$ cat config.mk
export PLATFORM = asap7
export DESIGN_NAME = fir_coef_loader
export DESIGN_NICKNAME = d
export VERILOG_FILES = /design/src/rtl/fir_pkg.sv /design/src/rtl/fir_coef_shadow.sv /design/src/rtl/fir_coef_loader.sv
export SDC_FILE = /design/constraint.sdc
export NUM_CORES = 1
export LEC_CHECK = 0
export CORE_MARGIN = 2
export CORE_UTILIZATION = 32
export CORNER = TC
export CTS_CLUSTER_DIAMETER = 40
export CTS_CLUSTER_SIZE = 20
export DETAILED_ROUTE_END_ITERATION = 7
export DONT_BUFFER_PORTS = 1
export PLACE_DENSITY_LB_ADDON = 0.2
export SLEW_MARGIN = 20
export SYNTH_ARGS = -nofsm -noshare
export SYNTH_HDL_FRONTEND = slang
export SYNTH_SLANG_ARGS = --single-unit
$ cat constraint.sdc
# times in ps, capacitances in fF
create_clock -name clk -period 1055 [get_ports clk]
set_input_delay 52.75 -clock clk [delete_from_list [all_inputs] [get_ports clk]]
set_output_delay 52.75 -clock clk [all_outputs]
set_load 5 [all_outputs]
$ cat src/rtl/fir_pkg.sv
// rtl/fir_pkg.sv - shared FIR types and default sizing for fir_n and its coefficient loader
package fir_pkg;

    localparam int FIR_DEFAULT_N      = 32;
    localparam int FIR_DEFAULT_DELAYS = 3;

    typedef enum logic [1:0] {
        IDLE = 2'd0,
        LOAD = 2'd1,
        FULL = 2'd2
    } fir_coef_state_t;

endpackage

$ cat src/rtl/fir_coef_shadow.sv
// rtl/fir_coef_shadow.sv - indexed write bank of DELAYS+1 coefficient registers, flattened read-out
module fir_coef_shadow
    import fir_pkg::*;
#(
    parameter int DELAYS = FIR_DEFAULT_DELAYS,
    parameter int N      = FIR_DEFAULT_N
) (
    input  logic                          clk,
    input  logic                          rst,
    input  logic                          we,
    input  logic [$clog2(DELAYS+1)-1:0]   widx,
    input  logic [N-1:0]                  wdata,
    output logic [(DELAYS+1)*N-1:0]       bank_flat
);

    localparam int IW = $clog2(DELAYS + 1);

    logic [N-1:0] bank_q [DELAYS+1];
    logic [N-1:0] bank_d [DELAYS+1];

    always_comb begin
        bank_d = bank_q;
        for (int k = 0; k <= DELAYS; k++) begin
            if (we && widx == IW'(k)) begin
                bank_d[k] = wdata;
            end
        end
    end

    always_ff @(posedge clk or posedge rst) begin
        if (rst) begin
            bank_q <= '{default: '0};
        end else begin
            bank_q <= bank_d;
        end
    end

    for (genvar k = 0; k <= DELAYS; k++) begin : g_flat
        assign bank_flat[k*N +: N] = bank_q[k];
    end

endmodule

$ cat src/rtl/fir_coef_loader.sv
// rtl/fir_coef_loader.sv - loads FIR taps into a shadow bank and swaps the full set onto the live bus.
// FIR_COEF_AUTO_COMMIT_EN: publish automatically on the last tap instead of waiting for commit.
module fir_coef_loader
    import fir_pkg::*;
#(
    parameter int DELAYS = FIR_DEFAULT_DELAYS,
    parameter int N      = FIR_DEFAULT_N
) (
    input  logic                      clk,
    input  logic                      rst,
    input  logic [N-1:0]              coef_in,
    input  logic                      coef_valid,
    output logic                      coef_ready,
    input  logic                      commit,
    input  logic                      abort,
    output logic [(DELAYS+1)*N-1:0]   b_out,
    output logic                      b_update,
    output logic                      commit_err
);

    localparam int IW = $clog2(DELAYS + 1);
    localparam logic [IW-1:0] LAST_IDX = IW'(DELAYS);

    fir_coef_state_t             state_q, state_d;
    logic [IW-1:0]               idx_q, idx_d;
    logic [(DELAYS+1)*N-1:0]     b_out_q, b_out_d;
    logic                        b_update_q, b_update_d;
    logic                        commit_err_q, commit_err_d;
    logic [(DELAYS+1)*N-1:0]     shadow_bus;
    logic                        shadow_we;
    logic                        transfer;

    // Ready comes from registered state only, never from coef_valid.
    assign coef_ready = (state_q != FULL);
    assign transfer   = coef_valid && coef_ready;

    always_comb begin
        state_d      = state_q;
        idx_d        = idx_q;
        b_out_d      = b_out_q;
        b_update_d   = 1'b0;
        commit_err_d = 1'b0;
        shadow_we    = 1'b0;

        if (abort) begin
            state_d = IDLE;
            idx_d   = '0;
        end else begin
            if (transfer) begin
                shadow_we = 1'b1;
                idx_d     = idx_q + 1'b1;
                if (idx_q == LAST_IDX) begin
`ifdef FIR_COEF_AUTO_COMMIT_EN
                    b_out_d              = shadow_bus;
                    b_out_d[DELAYS*N +: N] = coef_in;
                    b_update_d           = 1'b1;
                    state_d              = IDLE;
                    idx_d                = '0;
`else
                    state_d = FULL;
`endif
                end else begin
                    state_d = LOAD;
                end
            end

            if (state_q == FULL && commit) begin
                b_out_d    = shadow_bus;
                b_update_d = 1'b1;
                state_d    = IDLE;
                idx_d      = '0;
            end
`ifndef FIR_COEF_AUTO_COMMIT_EN
            if (state_q != FULL && commit) begin
                commit_err_d = 1'b1;
            end
`endif
        end
    end

    always_ff @(posedge clk or posedge rst) begin
        if (rst) begin
            state_q      <= IDLE;
            idx_q        <= '0;
            b_out_q      <= '0;
            b_update_q   <= 1'b0;
            commit_err_q <= 1'b0;
        end else begin
            state_q      <= state_d;
            idx_q        <= idx_d;
            b_out_q      <= b_out_d;
            b_update_q   <= b_update_d;
            commit_err_q <= commit_err_d;
        end
    end

    fir_coef_shadow #(
        .DELAYS (DELAYS),
        .N      (N)
    ) u_shadow (
        .clk       (clk),
        .rst       (rst),
        .we        (shadow_we),
        .widx      (idx_q),
        .wdata     (coef_in),
        .bank_flat (shadow_bus)
    );

    assign b_out      = b_out_q;
    assign b_update   = b_update_q;
    assign commit_err = commit_err_q;

endmodule

==> impl_metrics.ini, run 1 <==
[worst_setup_path]
r2r-start = state_q[0]
crit_arrival_ps = 487
rrSetupSlack_ps = 631
startpoint_type = flip-flop
crit_required_ps = 1118
cp_max_fo = 63
cp-startpoint = state_q[0]
crit_path_end_kind = flip-flop
path_buf_inv = 3
slowest_delay_ps = 129
cp_cell_sequence = INVx2 -> OA211x2 -> BUFx3 -> NAND2x2 -> OA21x2 -> BUFx2
crit_slowest_cell = NAND2x2
crit_type = reg -> reg
critical_path.top_delay_family = simple AND/OR/NAND/NOR gates

[global_routing]
grt_overflow = 0
grt_max_degree = 134
grt_usage = 0.0614
grt_pass1_vias = 9574
grt_pass1_wl_um = 5730

[cts]
cts_root_buffer = BUFx8
clk_latency_ps = 85
htreeDepth = 1
cts_inserted_buffers = 17
cts_setup_buffers = 0
cts_tree = done
clkTransAtPathRegs_ps = 16
clock_path_buffers = 3
clock_sinks = 262

[floorplan]
core_area_um2 = 519
io_pins = 168
die_x_um = 27.0
initial_core_util = 0.325
rows = 84
die_area_um2 = 727
dieHeight_um = 27.0

[timing]
finalClockSkew_ps = 7.47
min_period_ps = 424
whs_ps = 5.15
setup_tns_ps = 0
rsz0062_at_grt = no
maxSlewHeadroom = 0.241
finalCritPeriodShare = 0.402
max_freq_mhz = 2360
fin_ws_ps = 631
maxSlewViolCount = 0
report.final.setup_viol = 0
hold_viol_final = 0
tightest_slew_ps = 243

[drt]
m4_length_um = 338
m2Wirelength_um = 1530
dr_wl_m3_um = 1760
drcViolationCount = 0
ant_nets = 0
avgRoutedWirePerCell_um = 2.32
vias_per_cell = 6.44
first_iter_violations = 245
first_pass_iters = 4
finalWirelength_um = 3770
dr_total_vias = 10500

[job]
max_cap_viol_count = 0

[place]
port_buffers = 0
dp_slack_ps = 662
gp_congestion = 0.522
hpwl_um = 2350

[layout]
drive_gt1_frac = 0.278
nFillCells = 2533
seqCellArea_um2 = 99.3
multiInputGateArea_um2 = 51.0
nets = 1493
final_cell_mix = DFFASRHQNx1 (262), TIEHIx1 (262), INVx1 (261)
diodes = 0
area_growth_pct = 14.3

[logic_synthesis]
syn_area_per_cell_um2 = 0.149
ys_ff_latch = 262
ys_seq_area_frac = 0.589
synth_cell_types = 21
syn_area_um2 = 169
syn_inst = 1131
yosysWarningCount = 1

[power]
ir_drop_v = 0.00105
leakagePower_nw = 128
p_per_area_nw_per_um2 = 4060

[outcome]
status = completed

[hold_path]
hold_class = in -> async
[registers in the layout, summed over array words and instances (netlist names)]
name / cells
b_out: 128
b_update: 1
commit_err: 1
idx_q: 2
state_q: 2
u_shadow.bank_flat: 128
[worst register-to-register path, stage delays in order, from the launching register on]
cell	delay, ps
DFFASRHQNx1	74
INVx2	14
OA211x2	35
BUFx3	44
NAND2x2	164
OA21x2	53
BUFx2	19
[where the power goes]
part,internal [W],leakage [nW],switching (W),total [W]
logic,0.000112,77.0,0.000110,0.000221
clock network,0.000103,8.24,0.000103,0.000205
registers,0.000318,42.5,0.0000392,0.000357
[kinds of logic after synthesis]
family | after synthesis | share of synthesized area
AOI/OAI and AO/OA | 391 | 0.226
buffers and inverters | 334 | 0.109
DFF | 262 | 0.589
and+or+nand+nor | 142 | 0.0751
xor gates and xnor gates | 1 | 0.000950
other | 1 | 0.000259
[cells in the mapped netlist]
| library cell | number | area share |
|---|---|---|
| OA211x2 | 2 | 0.0014 |
| BUFx3 | 25 | 0.013 |
| OA21x2 | 258 | 0.16 |
| INVx1 | 262 | 0.068 |
| TIEHIx1 | 1 | 0.00026 |
| AOI211x1 | 1 | 0.0010 |
| DFFASRHQNx1 | 262 | 0.59 |
| AO21x1 | 128 | 0.066 |
| AND2x2 | 4 | 0.0021 |
| BUFx4f | 3 | 0.0021 |
| NAND2x2 | 4 | 0.0035 |
| XNOR2x2 | 1 | 0.00095 |
| AND4x1 | 1 | 0.00060 |
| INVx2 | 3 | 0.0010 |
| BUFx12f | 1 | 0.0016 |
| BUFx6f | 14 | 0.012 |
| BUFx2 | 26 | 0.011 |
| OAI21x1 | 2 | 0.0014 |
| AND3x1 | 1 | 0.00052 |
| NAND2x1 | 129 | 0.067 |
| NOR2x1 | 3 | 0.0016 |
[per-layer routing]
metal  track usage  part of all wire
M2           0.145              0.41
M3           0.121              0.47
M4          0.0210             0.090
M5          0.0135             0.037
M6               0                 0
M7               0                 0
[path summary, 6_finish.rpt]
path,cells after the start,end
worst max-delay path,6,u_shadow.bank_flat[7]
worst min-delay path,2,b_out[21]
worst max register to register,6,u_shadow.bank_flat[7]
worst min register to register,2,b_out[83]
max in group asynchronous,4,u_shadow.bank_flat[7]
min in group clk,4,state_q[0]
[layout make-up]
cell class / instances / share of cell area
flip-flops and latches: 262 / 0.515
multi-input cells: 534 / 0.264
inverters: 265 / 0.0605
tie cells: 262 / 0.0594
repair buffers: 114 / 0.0472
clock buffers: 17 / 0.0260
well taps: 168 / 0.0254
clock inverters: 1 / 0.00212
[per-stage QoR]
| stage | util | area [um^2] | power, W | cells |
|---|---|---|---|---|
| finish | 0.371 | 193 | 0.000784 | 1623 |
| global placement | 0.346 | 179 | 0.000566 | 1500 |
| floorplan | - | 180 | 0.000552 | 1392 |
| detailed placement | 0.346 | 179 | 0.000567 | 1500 |
| global route | 0.371 | 193 | 0.000814 | 1623 |
| CTS | 0.371 | 192 | 0.000791 | 1622 |
[timing repair]
action / CTS / global route
hold buffers: 104 / 0
resized for setup: 0 / 0
endpoints found under the hold margin: 210 / 0
Power figures use the tool's default switching activity.
==> inputs of run 2 (changes only) <==
==> constraint.sdc (replaced) <==
# times in ps, capacitances in fF
create_clock -name clk -period 390 [get_ports clk]
set_input_delay 19.5 -clock clk [delete_from_list [all_inputs] [get_ports clk]]
set_output_delay 19.5 -clock clk [all_outputs]
set_load 5 [all_outputs]
==> run 2 against run 1 <==
Against the previous run:
- power rose to 2.8 times the previous value
- clock skew increased by 0.54 ps
- critical path type unchanged
- die area unchanged
- via count up 5.1%
- critical path depth shrank 1
- sequential share of layout area down 2.3 points
- hold slack got worse by 2.4 ps
- non-clock buffer count up 118
- combinational power grew to 2.9 times the previous value
- highest routed layer unchanged
- maximum frequency is 18% higher
- flip-flop and latch count unchanged
- core utilization rose by 1.7 points
==> impl_metrics.ini, run 2 (synthesis results as in run 1) <==
[floorplan]
die_area_um2 = 727
io_pins = 168
initial_core_util = 0.325
dieHeight_um = 27.0
die_x_um = 27.0
rows = 84
core_area_um2 = 519

[worst_setup_path]
crit_path_end_kind = flip-flop
crit_required_ps = 454
startpoint_type = flip-flop
crit_type = reg -> reg
crit_arrival_ps = 424
rr_worst_depth = 5
cp_max_fo = 32

[global_routing]
grt_max_degree = 89
grt_overflow = 0
grt_usage = 0.0626
grt_pass1_vias = 10200
gr-usage-m2 = 0.145
grt_util_m4 = 0.0233
grt_pass1_wl_um = 5890
top_usage_layer = M2
use_m3 = 0.126

[layout]
area_growth_pct = 19.6
seqCellArea_um2 = 99.3
final_cell_count_no_fill = 1741
drive_gt1_frac = 0.332
fin_area_um2 = 202
final_cell_mix = DFFASRHQNx1 (262), TIEHIx1 (262), INVx1 (261)
nets = 1611
diodes = 0
nFillCells = 2576
multiInputGateArea_um2 = 51.0

[place]
placed_area_um2 = 181
place_inst = 1512
hpwl_um = 2430
gp_congestion = 0.526
port_buffers = 0

[timing]
report.final.setup_viol = 0
maxSlewHeadroom = 0.287
rsz0062_at_grt = no
finalCritPeriodShare = 0.922
setup_tns_ps = 0
whs_ps = 2.74
tightest_slew_ps = 228
min_period_ps = 360
maxSlewViolCount = 0
max_freq_mhz = 2780
finalClockSkew_ps = 8.01
hold_viol_final = 0

[drt]
drcViolationCount = 0
m2Wirelength_um = 1570
first_pass_iters = 4
vias_per_cell = 6.31
dr_total_vias = 11000
dr_wl_m3_um = 1840
finalWirelength_um = 3860
m4_length_um = 342
avgRoutedWirePerCell_um = 2.22
ant_nets = 0
first_iter_violations = 227

[cts]
ctsHoldBuffers = 210
cts_setup_buffers = 0
clock_sinks = 262
clkTransAtPathRegs_ps = 17
cts_tree = done
cts_inserted_buffers = 17
clock_path_buffers = 3
clk_latency_ps = 86
cts_root_buffer = BUFx8
htreeDepth = 1

[power]
leakagePower_nw = 137
ir_drop_v = 0.00311
p_per_area_nw_per_um2 = 10800

[job]
max_cap_viol_count = 0

[hold_path]
hold-path-cell-count = 5
hold_class = in -> reg

[outcome]
status = completed
==> run 2: per-stage QoR <==
step	util	setup slack (ps)	total power, W
3_5_place_dp	0.348	56.2	0.00154
4_1_cts	0.388	35.4	0.00219
2_1_floorplan	-	17.0	0.00149
3_3_place_gp	0.348	58.2	0.00153
5_1_grt	0.389	19.6	0.00226
6_report	0.389	30.5	0.00218
==> run 2: final cells by class <==
type                    count  area share
flip-flops and latches    262       0.492
multi-input cells         534       0.253
repair buffers            232      0.0887
inverters                 265      0.0582
tie cells                 262      0.0568
clock buffers              17      0.0249
well taps                 168      0.0243
clock inverters             1     0.00202
==> run 2: layer usage <==
| metal | part of all wire | up-vias |
|---|---|---|
| M7 | 0 | - |
| M6 | 0 | 0 |
| M5 | 0.029 | 0 |
| M4 | 0.089 | 104 |
| M3 | 0.48 | 517 |
| M2 | 0.41 | 6292 |
| M1 | - | 4076 |
==> run 2: power breakdown <==
group          internal [W]  total, W  switching (W)
sequential         0.000860  0.000969       0.000108
clock              0.000277  0.000555       0.000278
combinational      0.000342  0.000651       0.000309
total               0.00148   0.00218       0.000695
==> run 2: critical path, stage by stage (launching register included) <==
cell and delay, ps:
DFFASRHQNx1 74, INVx2 15, OA211x2 72, NAND2x2 99
OA21x2 45, BUFx2 19
==> run 2: final timing paths <==
check	to	slack [ps]	from
max	u_shadow.bank_flat[47]	30	state_q[0]
min	commit_err	3	commit
max reg2reg	u_shadow.bank_flat[47]	30	state_q[0]
min reg2reg	b_out[90]	63	u_shadow.bank_flat[90]
max in group asynchronous	u_shadow.bank_flat[65]	288	rst
min in group asynchronous	u_shadow.bank_flat[76]	16	rst
==> inputs of run 3 (changes only) <==
==> constraint.sdc (replaced) <==
# times in ps, capacitances in fF
create_clock -name clk -period 370 [get_ports clk]
set_input_delay 18.5 -clock clk [delete_from_list [all_inputs] [get_ports clk]]
set_output_delay 18.5 -clock clk [all_outputs]
set_load 5 [all_outputs]
==> run 3 against run 2 <==
Against the previous run:
- critical path depth increased by 1
- maximum frequency increased by 4.7%
- clock-buffer cell count unchanged
- flip-flop and latch count unchanged
- sequential power increased by 5%
- largest power group unchanged
- highest routed layer unchanged
==> impl_metrics.ini, run 3 (synthesis results as in run 1) <==
[place]
place_inst = 1510
port_buffers = 0
hpwl_um = 2480
gp_congestion = 0.541
dp_slack_ps = 58.9

[power]
leakagePower_nw = 138
p_comb_frac = 0.300
p_per_area_nw_per_um2 = 11300
p_switching_w = 0.000733
pwr-share-seq = 0.445
internal-power_w = 0.00156
ir_drop_v = 0.00312
clkPwrFrac = 0.255
swShare = 0.320

[drt]
vias_per_cell = 6.38
ant_nets = 0
m4_length_um = 317
m2Wirelength_um = 1630
finalWirelength_um = 4020
first_iter_violations = 243
avgRoutedWirePerCell_um = 2.31
drcViolationCount = 0
first_pass_iters = 3
highest_layer = M5
dr_total_vias = 11100
dr_wl_m3_um = 1910

[worst_setup_path]
r2r-start = state_q[0]
cp-startpoint = state_q[0]
r2r-end = u_shadow.bank_flat[11]
rr_worst_depth = 6
cp_max_fo = 58
rrSetupSlack_ps = 27
crit_slowest_cell = DFFASRHQNx1
crit_arrival_ps = 407
cp_cell_sequence = INVx2 -> OA211x2 -> BUFx3 -> AO21x1 -> OA21x2 -> BUFx2
crit_required_ps = 434
slowest_delay_ps = 76
critical_path.endpoint = u_shadow.bank_flat[11]
crit_path_end_kind = flip-flop
crit_type = reg -> reg
startpoint_type = flip-flop

[floorplan]
rows = 84
dieHeight_um = 27.0
io_pins = 168
core_area_um2 = 519
die_x_um = 27.0
initial_core_util = 0.325
die_area_um2 = 727

[hold_path]
hold_class = in -> async

[cts]
cts_inserted_buffers = 17
clock_path_buffers = 3
cts_root_buffer = BUFx8
clk_latency_ps = 86
htreeDepth = 1
clkTransAtPathRegs_ps = 17
clock_sinks = 262
cts_tree = done

[layout]
final_cell_count_no_fill = 1740
drive_gt1_frac = 0.332
final_cell_mix = DFFASRHQNx1 (262), TIEHIx1 (262), INVx1 (261)
nets = 1610
postLayoutCoreUtil = 0.390
area_growth_pct = 19.9
diodes = 0

[timing]
maxSlewHeadroom = 0.419
whs_ps = 3.79
setup_tns_ps = 0
maxSlewViolCount = 0
finalClockSkew_ps = 8.18
rsz0062_at_grt = no
hold_viol_final = 0
tightest_slew_ps = 186
fin_ws_ps = 26.5
report.final.setup_viol = 0
finalCritPeriodShare = 0.928
max_freq_mhz = 2910
min_period_ps = 343

[global_routing]
grt_pass1_wl_um = 6050
grt_max_degree = 136
grt_overflow = 0
grt_pass1_vias = 9947
grt_usage = 0.0650

[outcome]
status = completed

[job]
max_cap_viol_count = 0
## run 3: cell type report
class                   instances  area [um^2]
clock inverters                 1        0.408
flip-flops and latches        262         99.3
fillers                      2598          317
inverters                     265         11.7
tie cells                     262         11.5
well taps                     168         4.90
clock buffers                  17         5.02
repair buffers                231         18.5
multi-input cells             534         51.0
## run 3: worst min-delay path by stage
| stage | endpoint | slack [ps] | depth (start not counted) |
|---|---|---|---|
| final | u_shadow.bank_flat[83] | 4 | 5 |
| after global routing | b_out[85] | 0.5 | 5 |
| after CTS | commit_err | 3 | 5 |
| after detailed placement | state_q[0] | 16 | 1 |
| after global placement | state_q[0] | 16 | 1 |
| after floorplan | state_q[0] | 14 | 1 |
## run 3: power groups by stage
stage | Combinational (W) | Clock [W] | Sequential [W]
final | 0.000688 | 0.000584 | 0.00102
after global routing | 0.000727 | 0.000622 | 0.00103
after CTS | 0.000690 | 0.000600 | 0.00102
after detailed placement | 0.000586 | 0 | 0.00104
after global placement | 0.000582 | 0 | 0.00104
after floorplan | 0.000547 | 0 | 0.00102
## run 3: metal layers
metal | vias up | GRT usage
M1 | 4074 | -
M6 | 0 | 0
M3 | 470 | 0.129
M2 | 6418 | 0.154
M5 | 0 | 0.0151
M4 | 132 | 0.0197
M7 | - | 0
## run 3: per-stage QoR
step	total power (W)	cell area (um^2)
after floorplan	0.00157	180
after global placement	0.00162	181
after detailed placement	0.00162	181
after CTS	0.00231	202
after global routing	0.00238	202
final	0.00229	202
## run 3: timing repair
item                                   in CTS  in global routing
endpoints found under the hold margin     275                  0
setup buffers                               0                  0
hold buffers                              211                  0
## run 3: critical path, delay by kind of cell, from the launching register on
family | cells | cell delay, ps
AO/OA/AOI/OAI | 3 | 106
buffers and inverters | 3 | 102
flip-flops | 1 | 76
